$ cat config.mk
export PLATFORM = ihp-sg13g2
export DESIGN_NAME = axi_register
export DESIGN_NICKNAME = d
export VERILOG_FILES = /design/src/rtl/axis_pkg.sv /design/src/rtl/axi_register.sv
export SDC_FILE = /design/constraint.sdc
export NUM_CORES = 1
export LEC_CHECK = 0
export ABC_AREA = 1
export BUFFER_PORTS_ARGS = -buffer_cell sg13g2_buf_4
export CAP_MARGIN = 0
export CORE_AREA = 20 20 83 86
export DETAILED_ROUTE_END_ITERATION = 6
export DIE_AREA = 0 0 103 106
export GPL_ROUTABILITY_DRIVEN = 0
export GPL_TIMING_DRIVEN = 0
export SLEW_MARGIN = 20
export SYNTH_ARGS = -nofsm -noshare
export SYNTH_HDL_FRONTEND = slang
export SYNTH_SLANG_ARGS = --single-unit
$ cat constraint.sdc
create_clock -name aclk -period 0.8 [get_ports aclk]
set_input_delay 0.08 -clock aclk [delete_from_list [all_inputs] [get_ports aclk]]
set_output_delay 0.08 -clock aclk [all_outputs]
set_load 0.005 [all_outputs]
$ cat src/rtl/axis_pkg.sv
// ---------------------------------------------------------------------------
// axis_pkg
//   Shared AXI4-Stream definitions for the streaming datapath blocks.
//   - AXIS_DATA_WIDTH : default tdata width, in bits
//   - axis_beat_t     : one stream beat (data + end-of-packet marker) at the
//                       default width
//   - slice_state_t   : occupancy state of a single-entry register slice
//   - axis_beat_make  : helper that packs tdata/tlast into an axis_beat_t
// ---------------------------------------------------------------------------
package axis_pkg;

    localparam int AXIS_DATA_WIDTH = 8;

    typedef struct packed {
        logic [AXIS_DATA_WIDTH-1:0] data;
        logic                       last;
    } axis_beat_t;

    // EMPTY means no beat is held (m_axis_tvalid=0); FULL means one beat is
    // waiting for the downstream handshake.
    typedef enum logic {
        SLICE_EMPTY = 1'b0,
        SLICE_FULL  = 1'b1
    } slice_state_t;

    function automatic axis_beat_t axis_beat_make(
        input logic [AXIS_DATA_WIDTH-1:0] data,
        input logic                       last
    );
        axis_beat_t beat;
        beat.data = data;
        beat.last = last;
        return beat;
    endfunction

endpackage : axis_pkg

$ cat src/rtl/axi_register.sv
// ---------------------------------------------------------------------------
// axi_register
//   Single-entry AXI4-Stream register slice. Adds one pipeline stage between
//   an upstream AXIS master and a downstream AXIS slave, registering
//   tvalid/tdata/tlast to break timing paths. Sustains one beat per cycle
//   when the downstream side is always ready.
//
// Parameters
//   DATA_WIDTH     width of s_axis_tdata / m_axis_tdata
//
// Ports
//   aclk           clock, all state updates on the rising edge
//   aresetn        asynchronous reset, ACTIVE-HIGH despite its name
//   s_axis_tdata   upstream data
//   s_axis_tvalid  upstream beat valid
//   s_axis_tlast   upstream end-of-packet marker
//   s_axis_tready  slice can accept a beat this cycle (combinational)
//   m_axis_tdata   stored data
//   m_axis_tvalid  stored beat present
//   m_axis_tlast   stored end-of-packet marker
//   m_axis_tready  downstream accepts the stored beat
// ---------------------------------------------------------------------------
module axi_register
    import axis_pkg::*;
#(
    parameter int DATA_WIDTH = AXIS_DATA_WIDTH
) (
    input  logic                  aclk,
    input  logic                  aresetn,
    input  logic [DATA_WIDTH-1:0] s_axis_tdata,
    input  logic                  s_axis_tvalid,
    input  logic                  s_axis_tlast,
    output logic                  s_axis_tready,
    output logic [DATA_WIDTH-1:0] m_axis_tdata,
    output logic                  m_axis_tvalid,
    output logic                  m_axis_tlast,
    input  logic                  m_axis_tready
);

    // Beat storage sized by this instance's DATA_WIDTH (the package typedef
    // is fixed at the default width).
    typedef struct packed {
        logic [DATA_WIDTH-1:0] data;
        logic                  last;
    } beat_t;

    slice_state_t state_q;
    slice_state_t state_d;
    beat_t        beat_q;

    logic wr_en;
    logic rd_en;

    // Ready looks through to the downstream ready so a full slice can be
    // drained and reloaded in the same cycle, giving full throughput.
    assign s_axis_tready = (state_q == SLICE_EMPTY) | m_axis_tready;

    assign wr_en = s_axis_tvalid & s_axis_tready;
    assign rd_en = m_axis_tvalid & m_axis_tready;

    // ---- occupancy state register ----
    always_ff @(posedge aclk or posedge aresetn) begin
        if (aresetn) begin
            state_q <= SLICE_EMPTY;
        end else begin
            state_q <= state_d;
        end
    end

    // ---- next-state logic ----
    always_comb begin
        state_d = state_q;
        case (state_q)
            SLICE_EMPTY: begin
                if (wr_en) begin
                    state_d = SLICE_FULL;
                end
            end
            SLICE_FULL: begin
                // A simultaneous read and write reloads and stays FULL.
                if (rd_en && !wr_en) begin
                    state_d = SLICE_EMPTY;
                end
            end
            default: begin
                state_d = SLICE_EMPTY;
            end
        endcase
    end

    // ---- beat storage ----
    // Loads only on an input handshake; holds its value after a read since
    // the contents are don't-care while m_axis_tvalid is low.
    always_ff @(posedge aclk or posedge aresetn) begin
        if (aresetn) begin
            beat_q <= '0;
        end else if (wr_en) begin
            beat_q.data <= s_axis_tdata;
            beat_q.last <= s_axis_tlast;
        end
    end

    assign m_axis_tvalid = (state_q == SLICE_FULL);
    assign m_axis_tdata  = beat_q.data;
    assign m_axis_tlast  = beat_q.last;

endmodule : axi_register

$ cat ihp-sg13g2_excerpts/config.mk
# From ihp-sg13g2/config.mk (excerpt)
# A value set with ?= is a default, which the design's own settings replace.
export DONT_USE_CELLS += \
sg13g2_lgcp_1 \
sg13g2_sighold \
sg13g2_slgcp_1 \
sg13g2_dfrbp_2
export CORE_MARGIN ?= 17.5
export PLACE_DENSITY ?= 0.65
export MIN_ROUTING_LAYER    ?= Metal2
export MAX_ROUTING_LAYER    ?= Metal5
$ cat ihp-sg13g2_excerpts/tech.lef
# From ihp-sg13g2/lef/sg13g2_tech.lef (excerpt)
LAYER Metal2
  TYPE ROUTING ;
  DIRECTION VERTICAL ;
  PITCH 0.48 ;
  WIDTH 0.20 ;
END Metal2
LAYER Metal3
  TYPE ROUTING ;
  DIRECTION HORIZONTAL ;
  PITCH 0.42 ;
  WIDTH 0.20 ;
END Metal3
LAYER Metal4
  TYPE ROUTING ;
  DIRECTION VERTICAL ;
  PITCH 0.48 ;
  WIDTH 0.20 ;
END Metal4
LAYER Metal5
  TYPE ROUTING ;
  DIRECTION HORIZONTAL ;
  PITCH 0.42 ;
  WIDTH 0.20 ;
END Metal5
# From ihp-sg13g2/lef/sg13g2_stdcell.lef (excerpt)
SITE CoreSite
  CLASS CORE ;
  SIZE 0.48 BY 3.78 ;
END CoreSite
$ cat ihp-sg13g2_excerpts/setRC.tcl
# From ihp-sg13g2/setRC.tcl (excerpt)
# Resistance in kohm and capacitance in pF, per um of wire. Final timing uses extracted values instead.
set_layer_rc -layer Metal2 -resistance 2.53519E-03 -capacitance 1.69121E-04
set_layer_rc -layer Metal3 -resistance 1.54329E-03 -capacitance 1.82832E-04
set_layer_rc -layer Metal4 -resistance 6.31424E-04 -capacitance 1.66454E-04
set_layer_rc -layer Metal5 -resistance 6.84051E-04 -capacitance 8.57431E-05
set_wire_rc -signal -resistance 2.07259E-03 -capacitance 1.73072E-04
set_wire_rc -clock -resistance 2.48603E-03 -capacitance 1.44812E-04
$ cat ihp-sg13g2_excerpts/cells.lib
/* Excerpt of the cell library that the flow read, with its values unchanged. It holds, for a
   selection of cell families, the type with the most total area after synthesis (run 1). Some cells
   of the worst setup path after layout (run 1) are included. Some of that path's arcs have their
   delay table, with only the index points near the path's slews and loads. The other tables are
   samples, cut to their first index points. Everything else is left out. */
/* ihp-sg13g2/lib/sg13g2_stdcell_typ_1p20V_25C.lib */
library (sg13g2_stdcell_typ_1p20V_25C) {
  delay_model : table_lookup;
  capacitive_load_unit (1,pf);
  leakage_power_unit : "1pW";
  time_unit : "1ns";
  voltage_unit : "1V";
  input_threshold_pct_fall : 50;
  input_threshold_pct_rise : 50;
  nom_temperature : 25;
  nom_voltage : 1.2;
  output_threshold_pct_fall : 50;
  output_threshold_pct_rise : 50;
  slew_lower_threshold_pct_fall : 20;
  slew_lower_threshold_pct_rise : 20;
  slew_upper_threshold_pct_fall : 80;
  slew_upper_threshold_pct_rise : 80;
  operating_conditions (sg13g2_stdcell_typ_1p20V_25C) {
    process : 1;
    temperature : 25;
    voltage : 1.2;
  }
  power_lut_template (POWER_7x7ds1) {
    variable_1 : input_transition_time;
    variable_2 : total_output_net_capacitance;
  }
  lu_table_template (TIMING_DELAY_7x7ds1) {
    variable_1 : input_net_transition;
    variable_2 : total_output_net_capacitance;
  }
  power_lut_template (passive_POWER_7x1ds1) {
    variable_1 : input_transition_time;
  }
  cell (sg13g2_buf_16) {
    area : 45.36;
    pin (X) {
      direction : "output";
      function : "A";
      timing () {
        related_pin : "A";
        timing_sense : positive_unate;
        timing_type : combinational;
        cell_fall (TIMING_DELAY_7x7ds1) {
          index_1 ("0.0186, 0.0966");
          index_2 ("0.001, 0.3744");
          values ( \
            "0.0631229, 0.12956", \
            "0.100157, 0.167888" \
          );
        }
      }
    }
    pin (A) {
      direction : "input";
      capacitance : 0.0170499;
    }
  }
  cell (sg13g2_buf_8) {
    area : 23.5872;
    cell_leakage_power : 692.69;
    pin (X) {
      direction : "output";
      function : "A";
      timing () {
        related_pin : "A";
        timing_sense : positive_unate;
        timing_type : combinational;
        cell_fall (TIMING_DELAY_7x7ds1) {
          index_1 ("0.0186, 0.0966");
          index_2 ("0.001, 0.1872");
          values ( \
            "0.0630408, 0.128584", \
            "0.100198, 0.166951" \
          );
        }
      }
    }
    pin (A) {
      direction : "input";
      capacitance : 0.00856578;
    }
  }
  cell (sg13g2_dfrbpq_1) {
    area : 48.9888;
    cell_leakage_power : 510.516;
    pin (Q) {
      direction : "output";
      function : "IQ";
    }
    pin (CLK) {
      direction : "input";
      capacitance : 0.00276968;
      internal_power () {
        rise_power (passive_POWER_7x1ds1) {
          index_1 ("0.0186, 0.0966, 0.174");
          values ( \
            "0.0110468, 0.0106605, 0.0106869" \
          );
        }
      }
    }
    pin (D) {
      direction : "input";
      capacitance : 0.00141962;
    }
    pin (RESET_B) {
      direction : "input";
      capacitance : 0.00508666;
    }
    ff (IQ,IQN) {
      clear : "RESET_B'";
      clocked_on : "CLK";
      next_state : "D";
    }
  }
  cell (sg13g2_dfrbpq_2) {
    area : 50.8032;
    pin (Q) {
      direction : "output";
      function : "IQ";
      timing () {
        related_pin : "CLK";
        timing_sense : non_unate;
        timing_type : rising_edge;
        cell_rise (TIMING_DELAY_7x7ds1) {
          index_1 ("0.0186, 0.0966, 0.174");
          index_2 ("0.001, 0.0468, 0.078");
          values ( \
            "0.167479, 0.239245, 0.282804", \
            "0.205028, 0.276785, 0.320311", \
            "0.230715, 0.302456, 0.345941" \
          );
        }
      }
    }
    pin (CLK) {
      direction : "input";
      capacitance : 0.00277906;
    }
    pin (D) {
      direction : "input";
      capacitance : 0.00142328;
    }
    pin (RESET_B) {
      direction : "input";
      capacitance : 0.00513072;
    }
    ff (IQ,IQN) {
      clear : "RESET_B'";
      clocked_on : "CLK";
      next_state : "D";
    }
  }
  cell (sg13g2_nand2_1) {
    area : 7.2576;
    cell_leakage_power : 81.2456;
    pin (Y) {
      direction : "output";
      function : "!(A*B)";
      internal_power () {
        related_pin : "B";
        rise_power (POWER_7x7ds1) {
          index_1 ("0.0186, 0.0966");
          index_2 ("0.001, 0.0234, 0.039");
          values ( \
            "0.00191815, 0.00206323, 0.00203896", \
            "0.00176814, 0.00192937, 0.00193448" \
          );
        }
      }
    }
    pin (A) {
      direction : "input";
      capacitance : 0.00288593;
    }
    pin (B) {
      direction : "input";
      capacitance : 0.00297812;
    }
  }
  cell (sg13g2_nand2_2) {
    area : 10.8864;
    pin (Y) {
      direction : "output";
      function : "!(A*B)";
      timing () {
        related_pin : "A";
        timing_sense : negative_unate;
        timing_type : combinational;
        cell_fall (TIMING_DELAY_7x7ds1) {
          index_1 ("0.0186, 0.0966, 0.174");
          index_2 ("0.001, 0.0468");
          values ( \
            "0.027759, 0.128487", \
            "0.0486642, 0.169885", \
            "0.0604594, 0.205843" \
          );
        }
      }
    }
    pin (A) {
      direction : "input";
      capacitance : 0.00559162;
    }
    pin (B) {
      direction : "input";
      capacitance : 0.00571313;
    }
  }
}
# --- Yosys cells after proc, flatten, opt, wreduce, memory -nomap -nowiden ---
# Index checks and enable logic that the tools add are counted.
word_totals:
  latchBits: 0
  memories: 0
  out_inout_bits: 11
  input_bits: 13
  romBits: 0
  ramBits: 0
  register_bits: 10
  wordCells: 12
classes:
  div: 0
  eq_ne: 0
  n_bitwise: 4
  multipliers: 0
  reduce_logical: 2
  n_shift: 0
  order_cmp: 0
  muxes: 3
  add_sub_neg: 0
op_table:
  columns: ["op", "count"]
  rows:
  - ["bitwise AND 1 bit", 2]
  - ["two-way mux 1 bit", 2]
  - ["case mux 1 bit (2 select lines)", 1]
  - ["logical AND 1 bit", 1]
  - ["logical NOT 1 bit", 1]
  - ["NOT 1 bit", 1]
  - ["bitwise OR 1 bit", 1]

# --- Longest topological paths before layout ---
# Gate-level depths: netlist (run 1).
depth:
  depth_word: 7
  mapped_depth: 5
  mapped_depth_nobuf: 5

# --- Least setup slack after synthesis (run 1) ---
# No wires, ideal clock.
synth_timing:
  path_kind: "register to register"
  startpoint: "register state_q, in the netlist m_axis_tvalid"
  endpoint: "register beat_q, in the netlist m_axis_tdata[3]"
  t_arrival_ps: 431
  t_required_ps: 680
  path_slack_ps: 250
  path_stages_with_launch: 5
  path_buffers: 1
  synth_period_minus_slack_ps: 550
  setup_ps: 120
  cell_sequence: "dfrbpq_1 -> nand2_2 -> buf_8 -> nand3_1 -> nand2_1"
synth_between:
  elab_chain_cells: 3
synth_rtl:
  columns: ["element", "line_no", "rtl"]
  rows:
  - ["from (decl)", "axi_register.sv:47", "slice_state_t state_q;"]
  - ["from (signal assigned)", "axi_register.sv:66", "state_q <= state_d;"]
  - ["NOT 1 bit", null, null]
  - ["bitwise OR 1 bit", "axi_register.sv:56", "assign s_axis_tready = (state_q == SLICE_EMPTY) | m_axis_tready;"]
  - ["named net s_axis_tready", "axi_register.sv:33", "output logic s_axis_tready,"]
  - ["bitwise AND 1 bit", "axi_register.sv:58", "assign wr_en = s_axis_tvalid & s_axis_tready;"]
  - ["to (decl)", "axi_register.sv:49", "beat_t beat_q;"]
# The timed path passes the listed nets, and every way through them passes these cells.
# A chain may end at the register's enable or synchronous reset.

# --- Final worst setup path (run 1) ---
layout_timing:
  startpoint: "register state_q, in the netlist m_axis_tvalid"
  endpoint: "output port s_axis_tready"
layout_between:
  elab_chain_cells: 2
layout_rtl:
  columns: ["element", "line_no"]
  rows:
  - ["NOT 1 bit", null]
  - ["bitwise OR 1 bit", "axi_register.sv:56"]
  - ["to (decl)", "axi_register.sv:33"]
# Every way passes these cells.

# --- The excerpt's cells in the synthesized netlist (run 1) ---
synth_cells_by_type:
  columns: ["cell", "count", "total_area_um2"]
  rows:
  - ["dfrbpq_1", 10, 489.9]
  - ["nand2_1", 18, 130.6]
  - ["buf_8", 1, 23.6]
  - ["nand2_2", 2, 21.8]
  - ["types not in the excerpt (5)", 13, 112.5]
  - ["all cells", 44, 778.4]

# --- Worst setup path after layout (run 1), arc by arc ---
# Loads are pin plus wire capacitance. Wire resistance can move a delay away from a plain table lookup.
layout_launch:
  path_kind: "register to output"
  launch_clock_arrival_ns: 0.1590
layout_arcs:
  columns: ["cell", "arc", "edges", "wire_delay_in_ns", "input_slew_ns", "load_cap_pF", "cell_delay_ns", "t_out_ns"]
  rows:
  - ["dfrbpq_2", "CLK->Q", "rise->rise", 0.0000, 0.0567, 0.0104, 0.2005, 0.3595]
  - ["nand2_2", "A->Y", "rise->fall", 0.0001, 0.0354, 0.0192, 0.0739, 0.4335]
  - ["buf_8", "A->X", "fall->fall", 0.0002, 0.0688, 0.0248, 0.0954, 0.5291]
  - ["buf_16", "A->X", "fall->fall", 0.0002, 0.0260, 0.0416, 0.0737, 0.6031]
  - ["buf_8", "A->X", "fall->fall", 0.0008, 0.0236, 0.0081, 0.0679, 0.6718]
layout_path_end:
  t_arrival_ns: 0.6719
  t_required_ns: 0.7200
  path_slack_ns: 0.0481

==> results.cfg, run 1 <==
[status]
status = finished clean

[timing]
max_freq_mhz = 1330
setup_ws_ps = 48.1
setup_viol = 0
whs_ps = 85.1
tightest_slew_ps = 231
rsz0062_at_grt = yes
drv_fanout = 0
hold_viol_final = 0
relSlewSlack = 0.908
clock_skew_ps = 0.927
layout_min_cycle_time_ps = 752
period_share = 0.940
maxSlewViolCount = 0

[power_and_ir_drop]
p_leak_nw = 167
power.density_mw_per_mm2 = 919
peakVddDrop_mv = 6.37

[placement]
place_inst = 71
numPortBuffers = 23
dp_hpwl_um = 1580
place_area_mm2 = 0.00114
place_ws_ps = 34.2

[synth]
ys_ff_latch = 10
post-synth-top-area-cell = dfrbpq_1
netlist_area_um2 = 778
ys_warn_count = 1
netlist_instances = 44
yosys.area.top_type_share = 0.629
synth_nets = 57
ys_types = 9
synth_area_leaders = dfrbpq_1 (63%), nand2_1 (17%), nand3_1 (10%)
synth.avg_cell_area_um2 = 17.7
ys_seq_area_frac = 0.629

[routing]
ant_nets = 0
vias = 364
drt_iter0_markers = 59
drc_errors = 0
wl_per_cell_um = 24.9
dr.pass1.iters = 4
viasPerCell = 4.73
wirelength_um = 1920

[flow_run]
maxCapViolCount = 0

[hold_path]
hold_path_class = input port to register

[floorplan]
nWellTaps = 0
dieArea_mm2 = 0.0109
core_mm2 = 0.00377
die_width_um = 103
io_pins = 24
die_height_um = 106
fp-row-count = 16
initial_utilization = 0.206

[finish]
design_area_mm2 = 0.00124
diodes = 0
drive_above_1_share = 0.442
mostFrequentLayoutCells = buf_4 (22), nand2_1 (18), nand3_1 (9), dfrbpq_1 (9)
fin_cells = 77
final_util = 0.329
layout.nets = 92
area_growth_pct = 59.4
final_common_cell = buf_4

[critical_path]
end_kind = output pin
crit_type = register to output pin
cp_data_arrival_time_ps = 670
required_ps = 720
cp-start-kind = register
worstPathMaxFanout = 8

[grt]
grt_max_degree = 9
grt_use_metal3 = 0.0418
top_usage_layer = Metal2
grt_overflow = 0
antenna_found_initial = 0
grt_pass1_vias = 429
grt_util_metal2 = 0.0703
grt_pass1_wl_um = 2940
grt_util_all_layers = 0.0270
grt_use_metal4 = 0

[clock_network]
root_buffer = buf_2
cts_tree = done
clk_pin_slew_ps = 60
cts_max_path_buffers = 2
htree_levels = 1
cts_buffers = 3
clkSinkCount = 10
clk_latency_ps = 160
cell usage after synthesis (all sizes together):
master,instances
buf,2
dfrbpq,10
inv,2
nand2,20
nand2b,1
nand3,9
where the power goes:
group,switching [W],total (W),internal [W]
registers,0.0000210,0.000760,0.000739
logic,0.0000700,0.000204,0.000134
clock network,0.000101,0.000176,0.0000746
layout make-up:
type	count	area, um2
clock buffers	3	27.2
fillers	254	2530
flip-flops and latches	10	492
multi-input cells	30	243
inverters	2	12.7
repair buffers	30	434
plain buffers	2	32.7
path summary, 6_finish.rpt:
check	slack (ps)	endpoint	startpoint	cells after the start
max in group asynchronous	330	m_axis_tdata[4]$_DFFE_PP0P_	aresetn	3
worst min-delay path	90	m_axis_tdata[6]$_DFFE_PP0P_	s_axis_tdata[6]	3
worst min register to register	300	m_axis_tdata[2]$_DFFE_PP0P_	m_axis_tdata[2]$_DFFE_PP0P_	2
worst max register to register	140	m_axis_tdata[7]$_DFFE_PP0P_	m_axis_tvalid$_DFF_PP0_	5
min in group asynchronous	170	m_axis_tvalid$_DFF_PP0_	aresetn	2
worst max-delay path	50	s_axis_tready	m_axis_tvalid$_DFF_PP0_	4
what timing repair did:
item | 4_1_cts | 5_1_grt
gates resized for setup | 3 | 4
pin swaps | 0 | 1
hold buffers | 0 | 0
setup endpoints to repair | 1 | 6
setup buffers | 0 | 3
routing by layer:
metal | up-vias | wire (um)
Metal3 | 0 | 887
Metal1 | 215 | -
Metal5 | - | 0
Metal4 | 0 | 0
Metal2 | 149 | 1030
critical path, cell delays in order, from the launching register on:
cell,delay [ps]
dfrbpq_2,200
nand2_2,70
buf_8,100
buf_16,70
buf_8,70
logic make-up (layout without fill, tap and decap cells):
kind of cell / count (synthesis) / in the layout / synth area share
buffers and inverters: 4 / 37 / 0.0583
flip-flops: 10 / 10 / 0.629
AND/OR/NAND/NOR: 30 / 30 / 0.312
flip-flops by register name, summed over array words and instances (netlist names):
register       cells
m_axis_tdata       8
m_axis_tvalid      1
m_axis_tlast       1
per-stage QoR:
step | power [W] | setup TNS, ps
6_report | 0.00114 | 0
5_1_grt | 0.00120 | -3.17
4_1_cts | 0.00114 | 0
3_5_place_dp | 0.000958 | 0
3_3_place_gp | 0.000947 | 0
2_1_floorplan | 0.000822 | 0
No activity file was read; power rests on OpenSTA's default activity.
==> inputs of run 2 (changes only) <==
==> constraint.sdc (replaced) <==
create_clock -name aclk -period 0.9 [get_ports aclk]
set_input_delay 0.09 -clock aclk [delete_from_list [all_inputs] [get_ports aclk]]
set_output_delay 0.09 -clock aclk [all_outputs]
set_load 0.005 [all_outputs]
==> run 2 against run 1 <==
- total power is 13% lower
- sequential power is 11% lower
- final cell count is 3.9% lower
- critical path depth stayed put
- register-to-register slack better by 20 ps
- die area stayed put
- flip-flop and latch count stayed put
- global-route usage stayed put
- hold slack better by 10 ps
- clock power is 11% lower
- via count is 1.6% lower
==> results.cfg, run 2 (synthesized netlist as in run 1, its figures left out) <==
[hold_path]
hold_path_class = input port to register

[clock_network]
cts_tree = done
clkSinkCount = 10
htree_levels = 1
cts_resized = 1
cts_setup_buffers = 0
root_buffer = buf_2
clk_pin_slew_ps = 60
cts_max_path_buffers = 2
cts_buffers = 3
clk_latency_ps = 160
cts_hold_buf = 0

[placement]
place_area_mm2 = 0.00114
dp_hpwl_um = 1580
numPortBuffers = 23
place_ws_ps = 134

[routing]
drc_errors = 0
ant_nets = 0
dr.pass1.iters = 2
drt_iter0_markers = 48
vias = 358
wirelength_um = 1900
wl_per_cell_um = 25.7
viasPerCell = 4.84

[critical_path]
crit_path_max_incr_delay_ps = 210
cp_data_arrival_time_ps = 700
worstPathCellList = nand2_2 > buf_8 > buf_4 > buf_4
cp-start-kind = register
rrSetupSlack_ps = 160
required_ps = 810
cpLargestDelayFamily = buffers and inverters
slowest_stage = dfrbpq_2
worstPathMaxFanout = 8
path_common_cell = buf_4
crit_type = register to output pin
end_kind = output pin
path_buf_inv = 3

[timing]
clock_skew_ps = 1.44
maxSlewViolCount = 0
layout_min_cycle_time_ps = 792
max_freq_mhz = 1260
setup_ws_ps = 108
relSlewSlack = 0.907
whs_ps = 95.5
tightest_slew_ps = 234
setup_viol = 0
hold_viol_final = 0
setup_tns_ps = 0
rsz0062_at_grt = no
drv_fanout = 0
period_share = 0.880

[finish]
multi_input_area_um2 = 243
layout.nets = 89
drive_above_1_share = 0.446
area_growth_pct = 51.3
largest_reg_flops = 8
fillers = 259
ff_latch_area_um2 = 492
mostFrequentLayoutCells = buf_4 (24), nand2_1 (18), nand3_1 (9), dfrbpq_1 (9), buf_2 (4)
diodes = 0
final_util = 0.312
final_common_cell = buf_4
design_area_mm2 = 0.00118

[floorplan]
core_mm2 = 0.00377
die_width_um = 103
nWellTaps = 0
fp-row-count = 16
dieArea_mm2 = 0.0109
die_height_um = 106
io_pins = 24
initial_utilization = 0.206

[flow_run]
maxCapViolCount = 0

[power_and_ir_drop]
power.density_mw_per_mm2 = 847
peakVddDrop_mv = 10.2
p_leak_nw = 169

[grt]
grt_util_all_layers = 0.0270
grt_max_degree = 9
grt_pass1_wl_um = 2930
antenna_found_initial = 0
grt_pass1_vias = 428
grt_overflow = 0

[status]
status = finished clean
run 2: cell types whose count changed in the layout (fill, tap and decap cells not counted):
cell / before / now
buf_1: 5 / 3
buf_16: 1 / 0
buf_2: 5 / 4
buf_4: 22 / 24
buf_8: 2 / 1
run 2: final cells by class:
class                      instances  area share
buffer                             2      0.0277
clock buffer                       3      0.0231
inverter                           2      0.0108
multi-input combinational         30       0.206
sequential                        10       0.418
timing repair buffer              27       0.314
run 2: path summary, 6_finish.rpt:
check | start | endpoint | cells after the start
min in group asynchronous | aresetn | m_axis_tvalid$_DFF_PP0_ | 2
worst max-delay path | m_axis_tvalid$_DFF_PP0_ | s_axis_tready | 4
worst max register to register | m_axis_tvalid$_DFF_PP0_ | m_axis_tdata[7]$_DFFE_PP0P_ | 5
max in group asynchronous | aresetn | m_axis_tdata[3]$_DFFE_PP0P_ | 3
worst min register to register | m_axis_tdata[6]$_DFFE_PP0P_ | m_axis_tdata[6]$_DFFE_PP0P_ | 2
worst min-delay path | s_axis_tdata[6] | m_axis_tdata[6]$_DFFE_PP0P_ | 3
run 2: tightest hold or removal path, delay by kind of cell:
family | cells | cell delay, ps
AND/OR/NAND/NOR | 2 | 80
buffers and inverters | 1 | 60
run 2: per-layer routing:
| layer | track usage | part of all wire | wire length, um |
|---|---|---|---|
| Metal2 | 0.0703 | 0.53 | 1010 |
| Metal3 | 0.0418 | 0.47 | 889 |
| Metal4 | 0 | 0.0011 | 2 |
| Metal5 | 0 | 0 | 0 |
run 2: power by group:
group / total [W] / switching (W) / internal (W)
combinational: 0.000164 / 0.0000588 / 0.000105
sequential: 0.000676 / 0.0000191 / 0.000657
clock: 0.000157 / 0.0000901 / 0.0000663
total: 0.000997 / 0.000168 / 0.000829
run 2: per-stage QoR:
step / cells / total power (W)
6_report: 74 / 0.000997
3_3_place_gp: 67 / 0.000842
5_1_grt: 74 / 0.00105
3_5_place_dp: 71 / 0.000852
2_1_floorplan: 44 / 0.000730
4_1_cts: 74 / 0.00101
==> inputs of run 3 (changes only) <==
--- a/config.mk
+++ b/config.mk
@@ -8,9 +8,9 @@
 export ABC_AREA = 1
 export BUFFER_PORTS_ARGS = -buffer_cell sg13g2_buf_4
 export CAP_MARGIN = 0
-export CORE_AREA = 20 20 83 86
+export CORE_AREA = 30 30 93 96
 export DETAILED_ROUTE_END_ITERATION = 6
-export DIE_AREA = 0 0 103 106
+export DIE_AREA = 0 0 123 126
 export GPL_ROUTABILITY_DRIVEN = 0
 export GPL_TIMING_DRIVEN = 0
 export SLEW_MARGIN = 20
==> run 3 against run 2 <==
- design area up 0.15%
- routed wire length up 12%
- clock skew down 1.3 ps
- count of clock-buffer cells in the layout unchanged
- sequential share of layout area down 0.064 points
- total power up 0.34%
- hold slack worse by 2.3 ps
- setup slack worse by 11 ps
- highest routed layer is now Metal3
==> results.cfg, run 3 (synthesized netlist as in run 1, its figures left out) <==
[critical_path]
end_kind = output pin
cp_data_arrival_time_ps = 710
crit_type = register to output pin
cp-start-kind = register
reg2reg_from = m_axis_tvalid$_DFF_PP0_
required_ps = 810
worstPathMaxFanout = 8
slowest_stage = dfrbpq_2
worstPathCellList = nand2_2 > buf_8 > buf_2 > buf_4
crit_path_max_incr_delay_ps = 200
cp-startpoint = m_axis_tvalid$_DFF_PP0_

[hold_path]
hold_path_class = input port to register
min_from = s_axis_tdata[1]

[routing]
ant_nets = 0
drc_errors = 0
dr.pass1.iters = 4
drt_iter0_markers = 9
viasPerCell = 4.88
vias = 366
wirelength_um = 2120
wl_per_cell_um = 28.3

[clock_network]
clk_latency_ps = 160
clk_pin_slew_ps = 60
clkSinkCount = 10
cts_max_path_buffers = 2
htree_levels = 1
cts_tree = done
root_buffer = buf_2
cts_buffers = 3

[power_and_ir_drop]
power.density_mw_per_mm2 = 848
peakVddDrop_mv = 4.22
p_leak_nw = 184

[finish]
final_common_cell = buf_4
largest_reg_flops = 8
fillers = 278
area_growth_pct = 51.5
final_util = 0.294
drive_above_1_share = 0.440
diodes = 0
layout.nets = 90
mostFrequentLayoutCells = buf_4 (23), nand2_1 (18), nand3_1 (9), dfrbpq_1 (9), buf_2 (5)

[floorplan]
initial_utilization = 0.194
die_width_um = 123
core_mm2 = 0.00401
nWellTaps = 0
io_pins = 24
die_height_um = 126
dieArea_mm2 = 0.0155
fp-row-count = 17

[grt]
grt_pass1_wl_um = 3280
grt_util_all_layers = 0.0205
grt_max_degree = 9
grt_pass1_vias = 437
grt_overflow = 0
antenna_found_initial = 0

[timing]
period_share = 0.893
tightest_slew_ps = 237
setup_viol = 0
layout_min_cycle_time_ps = 803
rsz0062_at_grt = no
setup_tns_ps = 0
clock_skew_ps = 0.103
setup_ws_ps = 96.7
max_freq_mhz = 1240
maxSlewViolCount = 0
relSlewSlack = 0.906
drv_fanout = 0
hold_viol_final = 0

[placement]
numPortBuffers = 23
place_ws_ps = 144
dp_hpwl_um = 1800

[flow_run]
maxCapViolCount = 0

[status]
status = finished clean
[run 3: cell types whose count changed in the layout (fill, tap and decap cells not counted), sizes merged]
cell	change
buf	+1
[run 3: layout make-up]
type | instances | area (um2) | area share
Timing Repair Buffer | 28 | 372 | 0.315
Multi-Input combinational cell | 30 | 243 | 0.206
Inverter | 2 | 12.7 | 0.0108
Sequential cell | 10 | 492 | 0.417
Buffer | 2 | 32.7 | 0.0277
Clock buffer | 3 | 27.2 | 0.0231
[run 3: path summary, 6_finish.rpt]
kind	endpoint	slack, ps	cells past startpoint
min reg2reg	m_axis_tlast$_DFFE_PP0P_	300	2
min in group asynchronous	m_axis_tlast$_DFFE_PP0P_	170	2
max	s_axis_tready	100	4
min	m_axis_tdata[1]$_DFFE_PP0P_	90	3
max reg2reg	m_axis_tdata[4]$_DFFE_PP0P_	100	6
max in group asynchronous	m_axis_tdata[6]$_DFFE_PP0P_	430	3
[run 3: critical path, delay by kind of cell, from the launching register on]
family,cells,cell delay (ps)
DFF,1,200
buffers and inverters,3,280
and+or+nand+nor,1,60
[run 3: power by group]
part / internal (W) / switching (W) / total (W)
Combinational: 0.000105 / 0.0000607 / 0.000165
Sequential: 0.000657 / 0.0000189 / 0.000676
Clock: 0.0000664 / 0.0000924 / 0.000159
[run 3: routing by layer]
layer / vias to the layer above / share of wire / global-route usage / wire, um
Metal1: 211 / - / - / -
Metal3: 0 / 0.45 / 0.0311 / 956
Metal5: - / 0 / 0 / 0
Metal4: 0 / 0 / 0 / 0
Metal2: 155 / 0.55 / 0.0538 / 1170
[run 3: through the flow]
step           hold WS [ps]  instance area, um2  power (W)  std cells
6_report               93.3                1180    0.00100         75
5_1_grt                77.7                1180    0.00105         75
4_1_cts                87.7                1170    0.00101         74
3_5_place_dp            263                1140   0.000855         71
3_3_place_gp            264                1110   0.000846         67
2_1_floorplan           197                 778   0.000730         44
[run 3: timing repair]
action,in CTS,in global routing
endpoints found under the setup margin,1,1
pin swaps,0,1
hold buffers,0,0
resized for setup,1,1
setup buffers,0,1
